===== src/rtl/stream_pkt_arbiter.sv =====
// Packet-atomic round-robin arbiter: N AXI-Stream sources share one sink, with
// per-beat source tagging and optional truncation of over-long packets.
module stream_pkt_arbiter #(
    parameter int NUM_IN        = 4,
    parameter int DATA_WIDTH    = 32,
    parameter int USER_WIDTH    = 33,
    parameter int MAX_PKT_BEATS = 4,
    parameter int ID_WIDTH      = $clog2(NUM_IN)
) (
    input  logic                           clk,
    input  logic                           rst,
    input  logic [NUM_IN*DATA_WIDTH-1:0]   s_data,
    input  logic [NUM_IN*DATA_WIDTH/8-1:0] s_keep,
    input  logic [NUM_IN*USER_WIDTH-1:0]   s_user,
    input  logic [NUM_IN-1:0]              s_last,
    input  logic [NUM_IN-1:0]              s_valid,
    output logic [NUM_IN-1:0]              s_ready,
    output logic [DATA_WIDTH-1:0]          m_data,
    output logic [DATA_WIDTH/8-1:0]        m_keep,
    output logic [USER_WIDTH-1:0]          m_user,
    output logic                           m_last,
    output logic                           m_valid,
    input  logic                           m_ready,
    output logic [ID_WIDTH-1:0]            m_id,
    output logic                           trunc_err,
    output logic [15:0]                    trunc_count
);

    localparam int KEEP_W = DATA_WIDTH / 8;
    localparam int CNT_W  = (MAX_PKT_BEATS > 0) ? $clog2(MAX_PKT_BEATS + 1) : 1;

    typedef enum logic [1:0] {
        ST_IDLE,
        ST_PASS,
        ST_DROP
    } state_t;

    state_t              state_q, state_d;
    logic [ID_WIDTH-1:0] grant_q, grant_d;
    logic [ID_WIDTH-1:0] rr_ptr_q, rr_ptr_d;
    logic [CNT_W-1:0]    beat_cnt_q, beat_cnt_d;
    logic                trunc_err_q, trunc_err_d;
    logic [15:0]         trunc_count_q, trunc_count_d;

    logic [DATA_WIDTH-1:0] lane_data;
    logic [KEEP_W-1:0]     lane_keep;
    logic [USER_WIDTH-1:0] lane_user;
    logic                  lane_last;
    logic                  lane_valid;
    logic [NUM_IN-1:0]     grant_oh;

    logic [ID_WIDTH-1:0] hi_sel, lo_sel, sel;
    logic                hi_found, lo_found;
    logic [ID_WIDTH-1:0] next_ptr;
    logic                force_last;

    always_comb begin
        lane_data  = '0;
        lane_keep  = '0;
        lane_user  = '0;
        lane_last  = 1'b0;
        lane_valid = 1'b0;
        grant_oh   = '0;
        for (int unsigned i = 0; i < NUM_IN; i++) begin
            if (ID_WIDTH'(i) == grant_q) begin
                lane_data   = s_data[i*DATA_WIDTH +: DATA_WIDTH];
                lane_keep   = s_keep[i*KEEP_W +: KEEP_W];
                lane_user   = s_user[i*USER_WIDTH +: USER_WIDTH];
                lane_last   = s_last[i];
                lane_valid  = s_valid[i];
                grant_oh[i] = 1'b1;
            end
        end
    end

    // Rotating priority: first requester at or above rr_ptr, else lowest overall.
    always_comb begin
        hi_sel   = '0;
        lo_sel   = '0;
        hi_found = 1'b0;
        lo_found = 1'b0;
        for (int unsigned i = 0; i < NUM_IN; i++) begin
            if (!hi_found && s_valid[i] && (ID_WIDTH'(i) >= rr_ptr_q)) begin
                hi_found = 1'b1;
                hi_sel   = ID_WIDTH'(i);
            end
            if (!lo_found && s_valid[i]) begin
                lo_found = 1'b1;
                lo_sel   = ID_WIDTH'(i);
            end
        end
        sel = hi_found ? hi_sel : lo_sel;
    end

    assign next_ptr   = (grant_q == ID_WIDTH'(NUM_IN - 1)) ? '0 : grant_q + ID_WIDTH'(1);
    assign force_last = (MAX_PKT_BEATS != 0) && (beat_cnt_q == CNT_W'(MAX_PKT_BEATS - 1));

    always_comb begin
        state_d       = state_q;
        grant_d       = grant_q;
        rr_ptr_d      = rr_ptr_q;
        beat_cnt_d    = beat_cnt_q;
        trunc_err_d   = 1'b0;
        trunc_count_d = trunc_count_q;
        m_valid       = 1'b0;
        m_last        = 1'b0;
        s_ready       = '0;

        case (state_q)
            ST_IDLE: begin
                if (|s_valid) begin
                    grant_d    = sel;
                    beat_cnt_d = '0;
                    state_d    = ST_PASS;
                end
            end
            ST_PASS: begin
                m_valid = lane_valid;
                m_last  = lane_last | force_last;
                s_ready = grant_oh & {NUM_IN{m_ready}};
                if (lane_valid && m_ready) begin
                    if (MAX_PKT_BEATS != 0) begin
                        beat_cnt_d = beat_cnt_q + CNT_W'(1);
                    end
                    // A natural last on the limit beat wins over truncation.
                    if (lane_last) begin
                        state_d  = ST_IDLE;
                        rr_ptr_d = next_ptr;
                    end else if (force_last) begin
                        trunc_err_d = 1'b1;
                        if (trunc_count_q != 16'hFFFF) begin
                            trunc_count_d = trunc_count_q + 16'd1;
                        end
                        state_d = ST_DROP;
                    end
                end
            end
            ST_DROP: begin
                s_ready = grant_oh;
                if (lane_valid && lane_last) begin
                    state_d  = ST_IDLE;
                    rr_ptr_d = next_ptr;
                end
            end
            default: state_d = ST_IDLE;
        endcase
    end

    always_ff @(posedge clk or negedge rst) begin
        if (!rst) begin
            state_q       <= ST_IDLE;
            grant_q       <= '0;
            rr_ptr_q      <= '0;
            beat_cnt_q    <= '0;
            trunc_err_q   <= 1'b0;
            trunc_count_q <= '0;
        end else begin
            state_q       <= state_d;
            grant_q       <= grant_d;
            rr_ptr_q      <= rr_ptr_d;
            beat_cnt_q    <= beat_cnt_d;
            trunc_err_q   <= trunc_err_d;
            trunc_count_q <= trunc_count_d;
        end
    end

    assign m_data      = lane_data;
    assign m_keep      = lane_keep;
    assign m_user      = lane_user;
    assign m_id        = grant_q;
    assign trunc_err   = trunc_err_q;
    assign trunc_count = trunc_count_q;

endmodule


===== config.mk =====
export PLATFORM = ihp-sg13g2
export DESIGN_NAME = stream_pkt_arbiter
export DESIGN_NICKNAME = d
export VERILOG_FILES = /design/src/rtl/stream_pkt_arbiter.sv
export SDC_FILE = /design/constraint.sdc
export NUM_CORES = 1
export LEC_CHECK = 0
export BUFFER_PORTS_ARGS = -buffer_cell sg13g2_buf_2
export CAP_MARGIN = 20
export CORE_UTILIZATION = 40
export DETAILED_ROUTE_END_ITERATION = 6
export GPL_ROUTABILITY_DRIVEN = 0
export PLACE_DENSITY_LB_ADDON = 0.05
export SYNTH_ARGS = -nofsm -noshare
export SYNTH_HDL_FRONTEND = slang
export SYNTH_SLANG_ARGS = --single-unit
export TNS_END_PERCENT = 30

===== constraint.sdc =====
create_clock -name clk -period 4.6 [get_ports clk]
set_clock_uncertainty 0.2 [all_clocks]
set_input_delay 0.92 -clock clk [delete_from_list [all_inputs] [get_ports clk]]
set_output_delay 0.92 -clock clk [all_outputs]
set_load 0.05 [all_outputs]

===== ihp-sg13g2_excerpts/config.mk =====
# Some lines of ihp-sg13g2/config.mk
# The design's config.mk overrides what is set with ?=.
export DONT_USE_CELLS += \
sg13g2_lgcp_1 \
sg13g2_sighold \
sg13g2_slgcp_1 \
sg13g2_dfrbp_2
export IO_PLACER_V ?= Metal2
export IO_PLACER_H ?= Metal3
export CORE_MARGIN ?= 17.5
export PLACE_DENSITY ?= 0.65
export MIN_ROUTING_LAYER    ?= Metal2
export MAX_ROUTING_LAYER    ?= Metal5

===== ihp-sg13g2_excerpts/tech.lef =====
# Some lines of ihp-sg13g2/lef/sg13g2_tech.lef
LAYER Metal2
  TYPE ROUTING ;
  DIRECTION VERTICAL ;
  PITCH 0.48 ;
  WIDTH 0.20 ;
END Metal2
LAYER Metal3
  TYPE ROUTING ;
  DIRECTION HORIZONTAL ;
  PITCH 0.42 ;
  WIDTH 0.20 ;
END Metal3
LAYER Metal4
  TYPE ROUTING ;
  DIRECTION VERTICAL ;
  PITCH 0.48 ;
  WIDTH 0.20 ;
END Metal4
LAYER Metal5
  TYPE ROUTING ;
  DIRECTION HORIZONTAL ;
  PITCH 0.42 ;
  WIDTH 0.20 ;
END Metal5
# Some lines of ihp-sg13g2/lef/sg13g2_stdcell.lef
SITE CoreSite
  CLASS CORE ;
  SIZE 0.48 BY 3.78 ;
END CoreSite

===== ihp-sg13g2_excerpts/setRC.tcl =====
# Some lines of ihp-sg13g2/setRC.tcl
# kohm/um and pF/um, for estimates until the routed wires are extracted.
set_layer_rc -layer Metal2 -resistance 2.53519E-03 -capacitance 1.69121E-04
set_layer_rc -layer Metal3 -resistance 1.54329E-03 -capacitance 1.82832E-04
set_layer_rc -layer Metal4 -resistance 6.31424E-04 -capacitance 1.66454E-04
set_layer_rc -layer Metal5 -resistance 6.84051E-04 -capacitance 8.57431E-05
set_wire_rc -signal -resistance 2.07259E-03 -capacitance 1.73072E-04
set_wire_rc -clock -resistance 2.48603E-03 -capacitance 1.44812E-04

===== ihp-sg13g2_excerpts/cells.lib =====
/* An excerpt, not the whole library; the values are those that the flow read. Cells: for some kinds
   of gate, the type with the most instances after synthesis. It also covers part of the worst setup
   path after layout. Some of that path's arcs have their delay table, with only the index points
   near the path's slews and loads. Where several tables fit an arc's edges, the slowest sets its
   delay; tables that set no delay on this path are left out. Other cells, attributes and tables are
   omitted. */
/* ihp-sg13g2/lib/sg13g2_stdcell_typ_1p20V_25C.lib */
library (sg13g2_stdcell_typ_1p20V_25C) {
  delay_model : table_lookup;
  capacitive_load_unit (1,pf);
  leakage_power_unit : "1pW";
  time_unit : "1ns";
  voltage_unit : "1V";
  nom_temperature : 25;
  nom_voltage : 1.2;
  operating_conditions (sg13g2_stdcell_typ_1p20V_25C) {
    process : 1;
    temperature : 25;
    voltage : 1.2;
  }
  lu_table_template (TIMING_DELAY_7x7ds1) {
    variable_1 : input_net_transition;
    variable_2 : total_output_net_capacitance;
  }
  cell (sg13g2_buf_1) {
    area : 7.2576;
    cell_leakage_power : 110.317;
    pin (X) {
      direction : "output";
      function : "A";
      max_capacitance : 0.3;
      timing () {
        related_pin : "A";
        timing_sense : positive_unate;
        timing_type : combinational;
        cell_rise (TIMING_DELAY_7x7ds1) {
          index_1 ("0.0966, 0.174, 0.3294");
          index_2 ("0.0648, 0.108");
          values ( \
            "0.26469, 0.385024", \
            "0.286279, 0.406452", \
            "0.317797, 0.437829" \
          );
        }
      }
    }
    pin (A) {
      direction : "input";
      capacitance : 0.00226339;
      rise_capacitance : 0.00229273;
      fall_capacitance : 0.00223405;
    }
  }
  cell (sg13g2_buf_2) {
    area : 9.072;
    pin (X) {
      direction : "output";
      function : "A";
      max_capacitance : 0.6;
      timing () {
        related_pin : "A";
        timing_sense : positive_unate;
        timing_type : combinational;
        cell_rise (TIMING_DELAY_7x7ds1) {
          index_1 ("0.174, 0.3294");
          index_2 ("0.078, 0.1296");
          values ( \
            "0.234213, 0.306203", \
            "0.272788, 0.344359" \
          );
        }
      }
    }
    pin (A) {
      direction : "input";
      capacitance : 0.00261926;
      rise_capacitance : 0.002663;
      fall_capacitance : 0.00257552;
    }
  }
  cell (sg13g2_dfrbpq_1) {
    area : 48.9888;
    cell_leakage_power : 510.516;
    pin (Q) {
      direction : "output";
      function : "IQ";
      max_capacitance : 0.3;
      timing () {
        related_pin : "CLK";
        timing_sense : non_unate;
        timing_type : rising_edge;
        cell_rise (TIMING_DELAY_7x7ds1) {
          index_1 ("0.0186, 0.0966");
          index_2 ("0.0234, 0.039");
          values ( \
            "0.221556, 0.264872", \
            "0.259702, 0.303134" \
          );
        }
      }
    }
    pin (CLK) {
      direction : "input";
      capacitance : 0.00276968;
      rise_capacitance : 0.00296935;
      fall_capacitance : 0.00253673;
    }
    pin (D) {
      direction : "input";
      capacitance : 0.00141962;
      rise_capacitance : 0.00140953;
      fall_capacitance : 0.00142972;
    }
    pin (RESET_B) {
      direction : "input";
      capacitance : 0.00508666;
      rise_capacitance : 0.00509659;
      fall_capacitance : 0.00507838;
    }
    ff (IQ,IQN) {
      clear : "RESET_B'";
      clocked_on : "CLK";
      next_state : "D";
    }
  }
  cell (sg13g2_mux4_1) {
    area : 38.1024;
    cell_leakage_power : 464.975;
    pin (X) {
      direction : "output";
      function : "(A0*(!S0*!S1))+(A1*(S0*!S1))+(A2*(!S0*S1))+(A3*(S0*S1))";
      max_capacitance : 0.3;
      timing () {
        related_pin : "S0";
        timing_sense : negative_unate;
        timing_type : combinational;
        when : "(A2 * !A3 * S1)";
        cell_fall (TIMING_DELAY_7x7ds1) {
          index_1 ("0.174, 0.3294, 0.6408");
          index_2 ("0.001, 0.0234");
          values ( \
            "0.259685, 0.3404", \
            "0.296848, 0.377372", \
            "0.352369, 0.433161" \
          );
        }
      }
    }
    pin (A0) {
      direction : "input";
      capacitance : 0.0027824;
      rise_capacitance : 0.00282588;
      fall_capacitance : 0.00273892;
    }
    pin (A1) {
      direction : "input";
      capacitance : 0.00275974;
      rise_capacitance : 0.00280055;
      fall_capacitance : 0.00271894;
    }
    pin (A2) {
      direction : "input";
      capacitance : 0.00278105;
      rise_capacitance : 0.0028228;
      fall_capacitance : 0.0027393;
    }
    pin (A3) {
      direction : "input";
      capacitance : 0.00284281;
      rise_capacitance : 0.00288339;
      fall_capacitance : 0.00280222;
    }
    pin (S0) {
      direction : "input";
      capacitance : 0.00824878;
      rise_capacitance : 0.00983066;
      fall_capacitance : 0.0066669;
    }
    pin (S1) {
      direction : "input";
      capacitance : 0.00501805;
      rise_capacitance : 0.0050733;
      fall_capacitance : 0.0049628;
    }
  }
  cell (sg13g2_nand2_1) {
    area : 7.2576;
    cell_leakage_power : 81.2456;
    pin (Y) {
      direction : "output";
      function : "!(A*B)";
      max_capacitance : 0.3;
    }
    pin (A) {
      direction : "input";
      capacitance : 0.00288593;
      rise_capacitance : 0.00292764;
      fall_capacitance : 0.00284422;
    }
    pin (B) {
      direction : "input";
      capacitance : 0.00297812;
      rise_capacitance : 0.00309603;
      fall_capacitance : 0.0028602;
    }
  }
  cell (sg13g2_xnor2_1) {
    area : 14.5152;
    cell_leakage_power : 194.767;
    pin (Y) {
      direction : "output";
      function : "!(A^B)";
      max_capacitance : 0.3;
    }
    pin (A) {
      direction : "input";
      capacitance : 0.00562179;
      rise_capacitance : 0.00565498;
      fall_capacitance : 0.0055886;
    }
    pin (B) {
      direction : "input";
      capacitance : 0.00508831;
      rise_capacitance : 0.00510961;
      fall_capacitance : 0.00506701;
    }
  }
}

# ---- Yosys cells after proc, flatten, opt, wreduce, memory -nomap -nowiden
# Cells that the tools add are included.
dict set report classes {
  bitwise_logic 3
  n_reduce_logical 27
  magnitude_cmp 3
  n_shift 0
  eq_ne 13
  addsub 3
  div_mod_pow 0
  mul 0
  mux 59
}
# op n
set ops {}
lappend ops {{33-bit 2-to-1 mux} 4}
lappend ops {{32-bit 2-to-1 mux} 4}
lappend ops {{2-bit 2-to-1 mux} 14}
lappend ops {{1-bit 2-to-1 mux} 27}
lappend ops {{16-bit by 1-bit adder with 16-bit output (second input constant)} 1}
lappend ops {{4-bit 2-to-1 mux} 4}
lappend ops {{16-bit inequality test (second input constant)} 1}
lappend ops {{1-bit logical AND} 11}
lappend ops {{2-bit inequality test (second input constant)} 4}
lappend ops {{4-bit case mux with 2 select lines} 1}
lappend ops {{4-bit AND reduction} 2}
lappend ops {{1-bit logical NOT} 6}
lappend ops {{3-bit 2-to-1 mux} 2}
lappend ops {{2-bit case mux with 3 select lines} 1}
lappend ops {{3-bit case mux with 2 select lines} 1}
lappend ops {{5-bit AND reduction} 1}
lappend ops {{4-bit AND} 1}
lappend ops {{2-bit equality test (first input constant)} 2}
lappend ops {{2-bit equality test (second input constant)} 2}
lappend ops {{1-bit by 2-bit >= comparator with 1-bit output (first input constant)} 2}
lappend ops {{2-bit logical NOT} 2}
lappend ops {{2-bit case mux with 2 select lines} 1}
lappend ops {{2-bit nonzero test} 2}
lappend ops {{4-bit OR reduction} 1}
lappend ops {{other kinds (11)} 11}
dict set report totals {
  rom_bits 0
  output_inout_bits 94
  latchBits 0
  reg_bits 26
  input_bits 287
  ramBits 0
  n_memories 0
}

# ---- Longest topological paths before layout
dict set report depth {
  ltp_word 15
  mapped_depth 9
  mapped_depth_nobuf 6
}

# ---- Least setup slack after synthesis
# No wires, ideal clock.
dict set report synth_timing {
  path_kind {register -> output}
  startpoint {register grant_q[1] (netlist: m_id[1])}
  endpoint {output s_ready[2]}
  t_arrival_ns 1.566
  path_stages_with_launch 6
  slack_ns 1.914
  cell_sequence {dfrbpq_1 > buf_1 > buf_1 > buf_1 > inv_1 > nor3_1}
}
dict set report synth_between {
  elab_chain_cells 4
}
# item line_no
set synth_lines {}
lappend synth_lines {{start, declared} 39} ;# logic [ID_WIDTH-1:0] grant_q, grant_d;
lappend synth_lines {{start signal, assigned} 159} ;# grant_q <= grant_d;
lappend synth_lines {{2-bit equality test (*)} 65} ;# if (ID_WIDTH'(i) == grant_q) begin
lappend synth_lines {{1-bit 2-to-1 mux (*)} 65}
lappend synth_lines {{4-bit AND} 120} ;# s_ready = grant_oh & {NUM_IN{m_ready}};
lappend synth_lines {{4-bit case mux with 2 select lines (*)} 109} ;# case (state_q)
lappend synth_lines {{end, declared} 17} ;# output logic [NUM_IN-1:0] s_ready,
# Mark *: on every way between the ends. The rest lies on a longest branch, timed or not.

# ---- Worst setup path after layout
dict set report layout_timing {
  startpoint {register grant_q[0] (netlist: m_id[0])}
  endpoint {output m_data[16]}
}
dict set report layout_between {
  elab_chain_cells 5
  elab_cells_between_ends 8
}
# item line_no
set layout_lines {}
lappend layout_lines {{2-bit logical NOT} 65}
lappend layout_lines {{32-bit 2-to-1 mux (3 in series)} 65}
lappend layout_lines {{32-bit 2-to-1 mux (*)} 65}
lappend layout_lines {{end, declared} 18} ;# output logic [DATA_WIDTH-1:0] m_data,
# Marked as above.

# ---- Use of the excerpt's cells after synthesis
# lib_cell n area_um2
set synth_cells_by_type {}
lappend synth_cells_by_type {mux4_1 71 2705.3}
lappend synth_cells_by_type {dfrbpq_1 26 1273.7}
lappend synth_cells_by_type {buf_1 19 137.9}
lappend synth_cells_by_type {nand2_1 10 72.6}
lappend synth_cells_by_type {xnor2_1 9 130.6}
lappend synth_cells_by_type {buf_2 1 9.1}
lappend synth_cells_by_type {{other types (24)} 90 976.1}
lappend synth_cells_by_type {{all cells} 226 5305.3}

# ---- Worst setup path after layout, arc by arc
# Loads are pin plus wire capacitance. Wire resistance can move a delay away from a plain table lookup.
dict set report layout_launch {
  path_kind {register -> output}
  launch_clk_at_ns 0.1951
}
# lib_cell arc edges input_wire_delay_ns in_slew_ns fanout load_pF cell_delay_ns out_arrival_ns
set layout_path_arcs {}
lappend layout_path_arcs {dfrbpq_1 {CLK to Q} {rise to rise} 0.0000 0.0450 8 0.0369 0.2715 0.4665}
lappend layout_path_arcs {buf_1 {A to X} {rise to rise} 0.0010 0.1549 7 0.0718 0.2996 0.7672}
lappend layout_path_arcs {buf_2 {A to X} {rise to rise} 0.0003 0.2957 8 0.0839 0.2722 1.0397}
lappend layout_path_arcs {buf_1 {A to X} {rise to rise} 0.0005 0.1774 8 0.0954 0.3711 1.4114}
lappend layout_path_arcs {mux4_1 {S0 to X} {rise to fall} 0.0009 0.3904 1 0.0055 0.3238 1.7361}
lappend layout_path_arcs {buf_2 {A to X} {fall to fall} 0.0001 0.0520 1 0.0569 0.1494 1.8856}
dict set report layout_capture {
  t_arrival_ns 1.8865
  required_ns 3.4800
  slack_ns 1.5935
}

==> impl_metrics.json <==
{
  "status": "complete, no violations",
  "seq_power_share": 0.165,
  "seqCellArea_um2": 1270,
  "overflow": 0,
  "maxSlewHeadroom": 0.844,
  "grt_pass1_vias": 3965,
  "syn_to_final_growth_pct": 65.9,
  "final_nets": 904,
  "fp.dieW_um": 150,
  "drv_fanout": 0,
  "fillers": 665,
  "mostFrequentLayoutCells": "buf_2, mux4_1, dfrbpq_1, buf_1, nand2_1",
  "ios": 381,
  "timing_hold_violations_final": 0,
  "die_height_um": 150,
  "antenna_found_initial": 0,
  "p_int_w": 0.00124,
  "arrival_ns": 1.89,
  "syn-instance-count": 226,
  "final_antenna_net_count": 0,
  "ir_drop_uv": 3230,
  "clock_latency_ns": 0.20,
  "route.final.wire_length_um": 24500,
  "final_common_cell": "buf_2",
  "holdWs_ns": 0.0911,
  "power_w": 0.00232,
  "yosysSeqAreaShare": 0.240,
  "yosysWarnings": 1,
  "worst_slew_pin_slew_ns": 0.390,
  "combinationalPowerShare": 0.796,
  "tapCellCount": 0,
  "avgSynthCellArea_um2": 23.5,
  "floorplan.initialDensity": 0.408,
  "numPortBuffers": 380,
  "cts-resized-gates": 0,
  "die-area_um2": 22500,
  "cts_buffers": 5,
  "cts_tree": "built",
  "min_period_ns": 3.01,
  "cts.sinks": 26,
  "via_per_inst": 5.97,
  "hold_class": "flip-flop to flip-flop",
  "drv_cap": 0,
  "detail_route.wl_per_cell_um": 39.7,
  "cts.hold.buffers_added": 0,
  "num_vias": 3684,
  "rows": 30,
  "cts_setup_buffers": 0,
  "final_max_slew_viol_count": 0,
  "dp_hpwl_um": 22400,
  "power_leakage_nw": 328,
  "end_kind": "primary output",
  "first_pass_iters": 4,
  "drive_gt1_frac": 0.627,
  "drtIter0Drc": 233,
  "finalSetupTns_ns": 0,
  "syn_area_um2": 5310,
  "clkTransAtPathRegs_ns": 0.05,
  "synth_cell_types": 30,
  "start_kind": "flip-flop",
  "clockBufferDepth": 2,
  "drc_errors": 0,
  "worstPathRequired_ns": 3.48,
  "grt_pass1_wl_um": 33800,
  "multi_input_area_um2": 3740,
  "root_buffer": "buf_4",
  "antenna_cells": 0,
  "crit_path_max_fanout": 8,
  "rsz0062_at_grt": "false",
  "ys_seq_elements": 26,
  "core_area_um2": 13000,
  "swShare": 0.465,
  "finalCritPeriodShare": 0.654,
  "pwr-share-clk": 0.039,
  "p_sw_w": 0.00108,
  "synth_fp_nets": 513,
  "htreeDepth": 2,
  "fmax_mhz": 333,
  "timing.final.setup_violations": 0,
  "grt_max_degree": 9,
  "grt_use_total": 0.141,
  "cellPowerDensity_nw_per_um2": 263,
  "criticalPathCategory": "flip-flop to primary output"
}
-- stage by stage --
step	cell area, µm²	instances	setup WS, ns	util
3_5_place_dp	8720	610	1.81	0.670
2_1_floorplan	5310	226	1.91	-
5_1_grt	8800	617	1.48	0.677
3_3_place_gp	8720	610	1.87	0.670
6_report	8800	617	1.59	0.677
4_1_cts	8800	617	1.58	0.677
-- routing by layer --
layer	track usage	wire length (µm)	up-vias
Metal3	0.209	10100	119
Metal5	0	0	-
Metal1	-	-	1812
Metal4	0.0110	1100	0
Metal2	0.363	13300	1753
-- cell usage after synthesis (all sizes together) --
cell	count	area (µm²)
nand3	8	72.6
nand3b	1	12.7
inv	8	56.2
a221oi	1	14.5
or3	1	12.7
mux2	5	90.7
and3	1	12.7
o21ai	8	72.6
nand4	3	32.7
a21o	3	38.1
nor4	4	43.5
xnor2	9	131
nor3	7	63.5
and2	7	63.5
dfrbpq	26	1270
a21oi	9	81.6
and4	5	72.6
nand2	10	72.6
mux4	71	2710
nand2b	3	27.2
nor2	5	36.3
xor2	3	43.5
or2	1	9.07
buf	23	230
nor2b	4	36.3
-- final cells by class --
class / count / area share
repair buffers: 407 / 0.414
flip-flops and latches: 26 / 0.145
inverters: 8 / 0.00639
multi-input cells: 169 / 0.425
clock buffers: 5 / 0.00824
clock inverters: 2 / 0.00124
-- logic make-up (layout without fill, tap and decap cells) --
kind of cell	count (synthesis)	after routing	synth area share
XOR/XNOR	12	12	0.0328
AND/OR/NAND/NOR	60	60	0.107
AO/OA/AOI/OAI	21	21	0.0390
multiplexers	76	76	0.527
flip-flops	26	26	0.240
buffers and inverters	31	422	0.0540
-- state kept, by name, summed over array words and instances (netlist names) --
| register | count |
|---|---|
| beat_cnt_q | 3 |
| m_id | 2 |
| rr_ptr_q | 2 |
| state_q | 2 |
| trunc_count | 16 |
| trunc_err | 1 |
-- power by group through the flow --
stage | Combinational (W) | Clock [W] | Sequential (W)
2_1_floorplan | 0.00140 | 0 | 0.000397
3_3_place_gp | 0.00183 | 0 | 0.000386
3_5_place_dp | 0.00184 | 0 | 0.000387
4_1_cts | 0.00185 | 0.0000917 | 0.000383
5_1_grt | 0.00192 | 0.000101 | 0.000387
6_report | 0.00185 | 0.0000897 | 0.000383
-- critical path: stages (launching register included) --
cell	delay (ns)
dfrbpq_1	0.27
buf_1	0.30
buf_2	0.27
buf_1	0.37
mux4_1	0.32
buf_2	0.15
-- worst paths after layout --
path	start	endpoint	slack, ns	depth (start not counted)
worst max-delay path	m_id[0]	m_data[16]	1.59	5
worst min-delay path	trunc_count[3]	trunc_count[3]	0.09	1
worst max register to register	m_id[0]	trunc_count[14]	2.48	8
worst min register to register	trunc_count[3]	trunc_count[3]	0.09	1
max in group asynchronous	rst	trunc_count[7]	3.18	2
min in group asynchronous	rst	trunc_count[3]	0.73	1
Note: power is estimated with default switching activity, not from simulation.
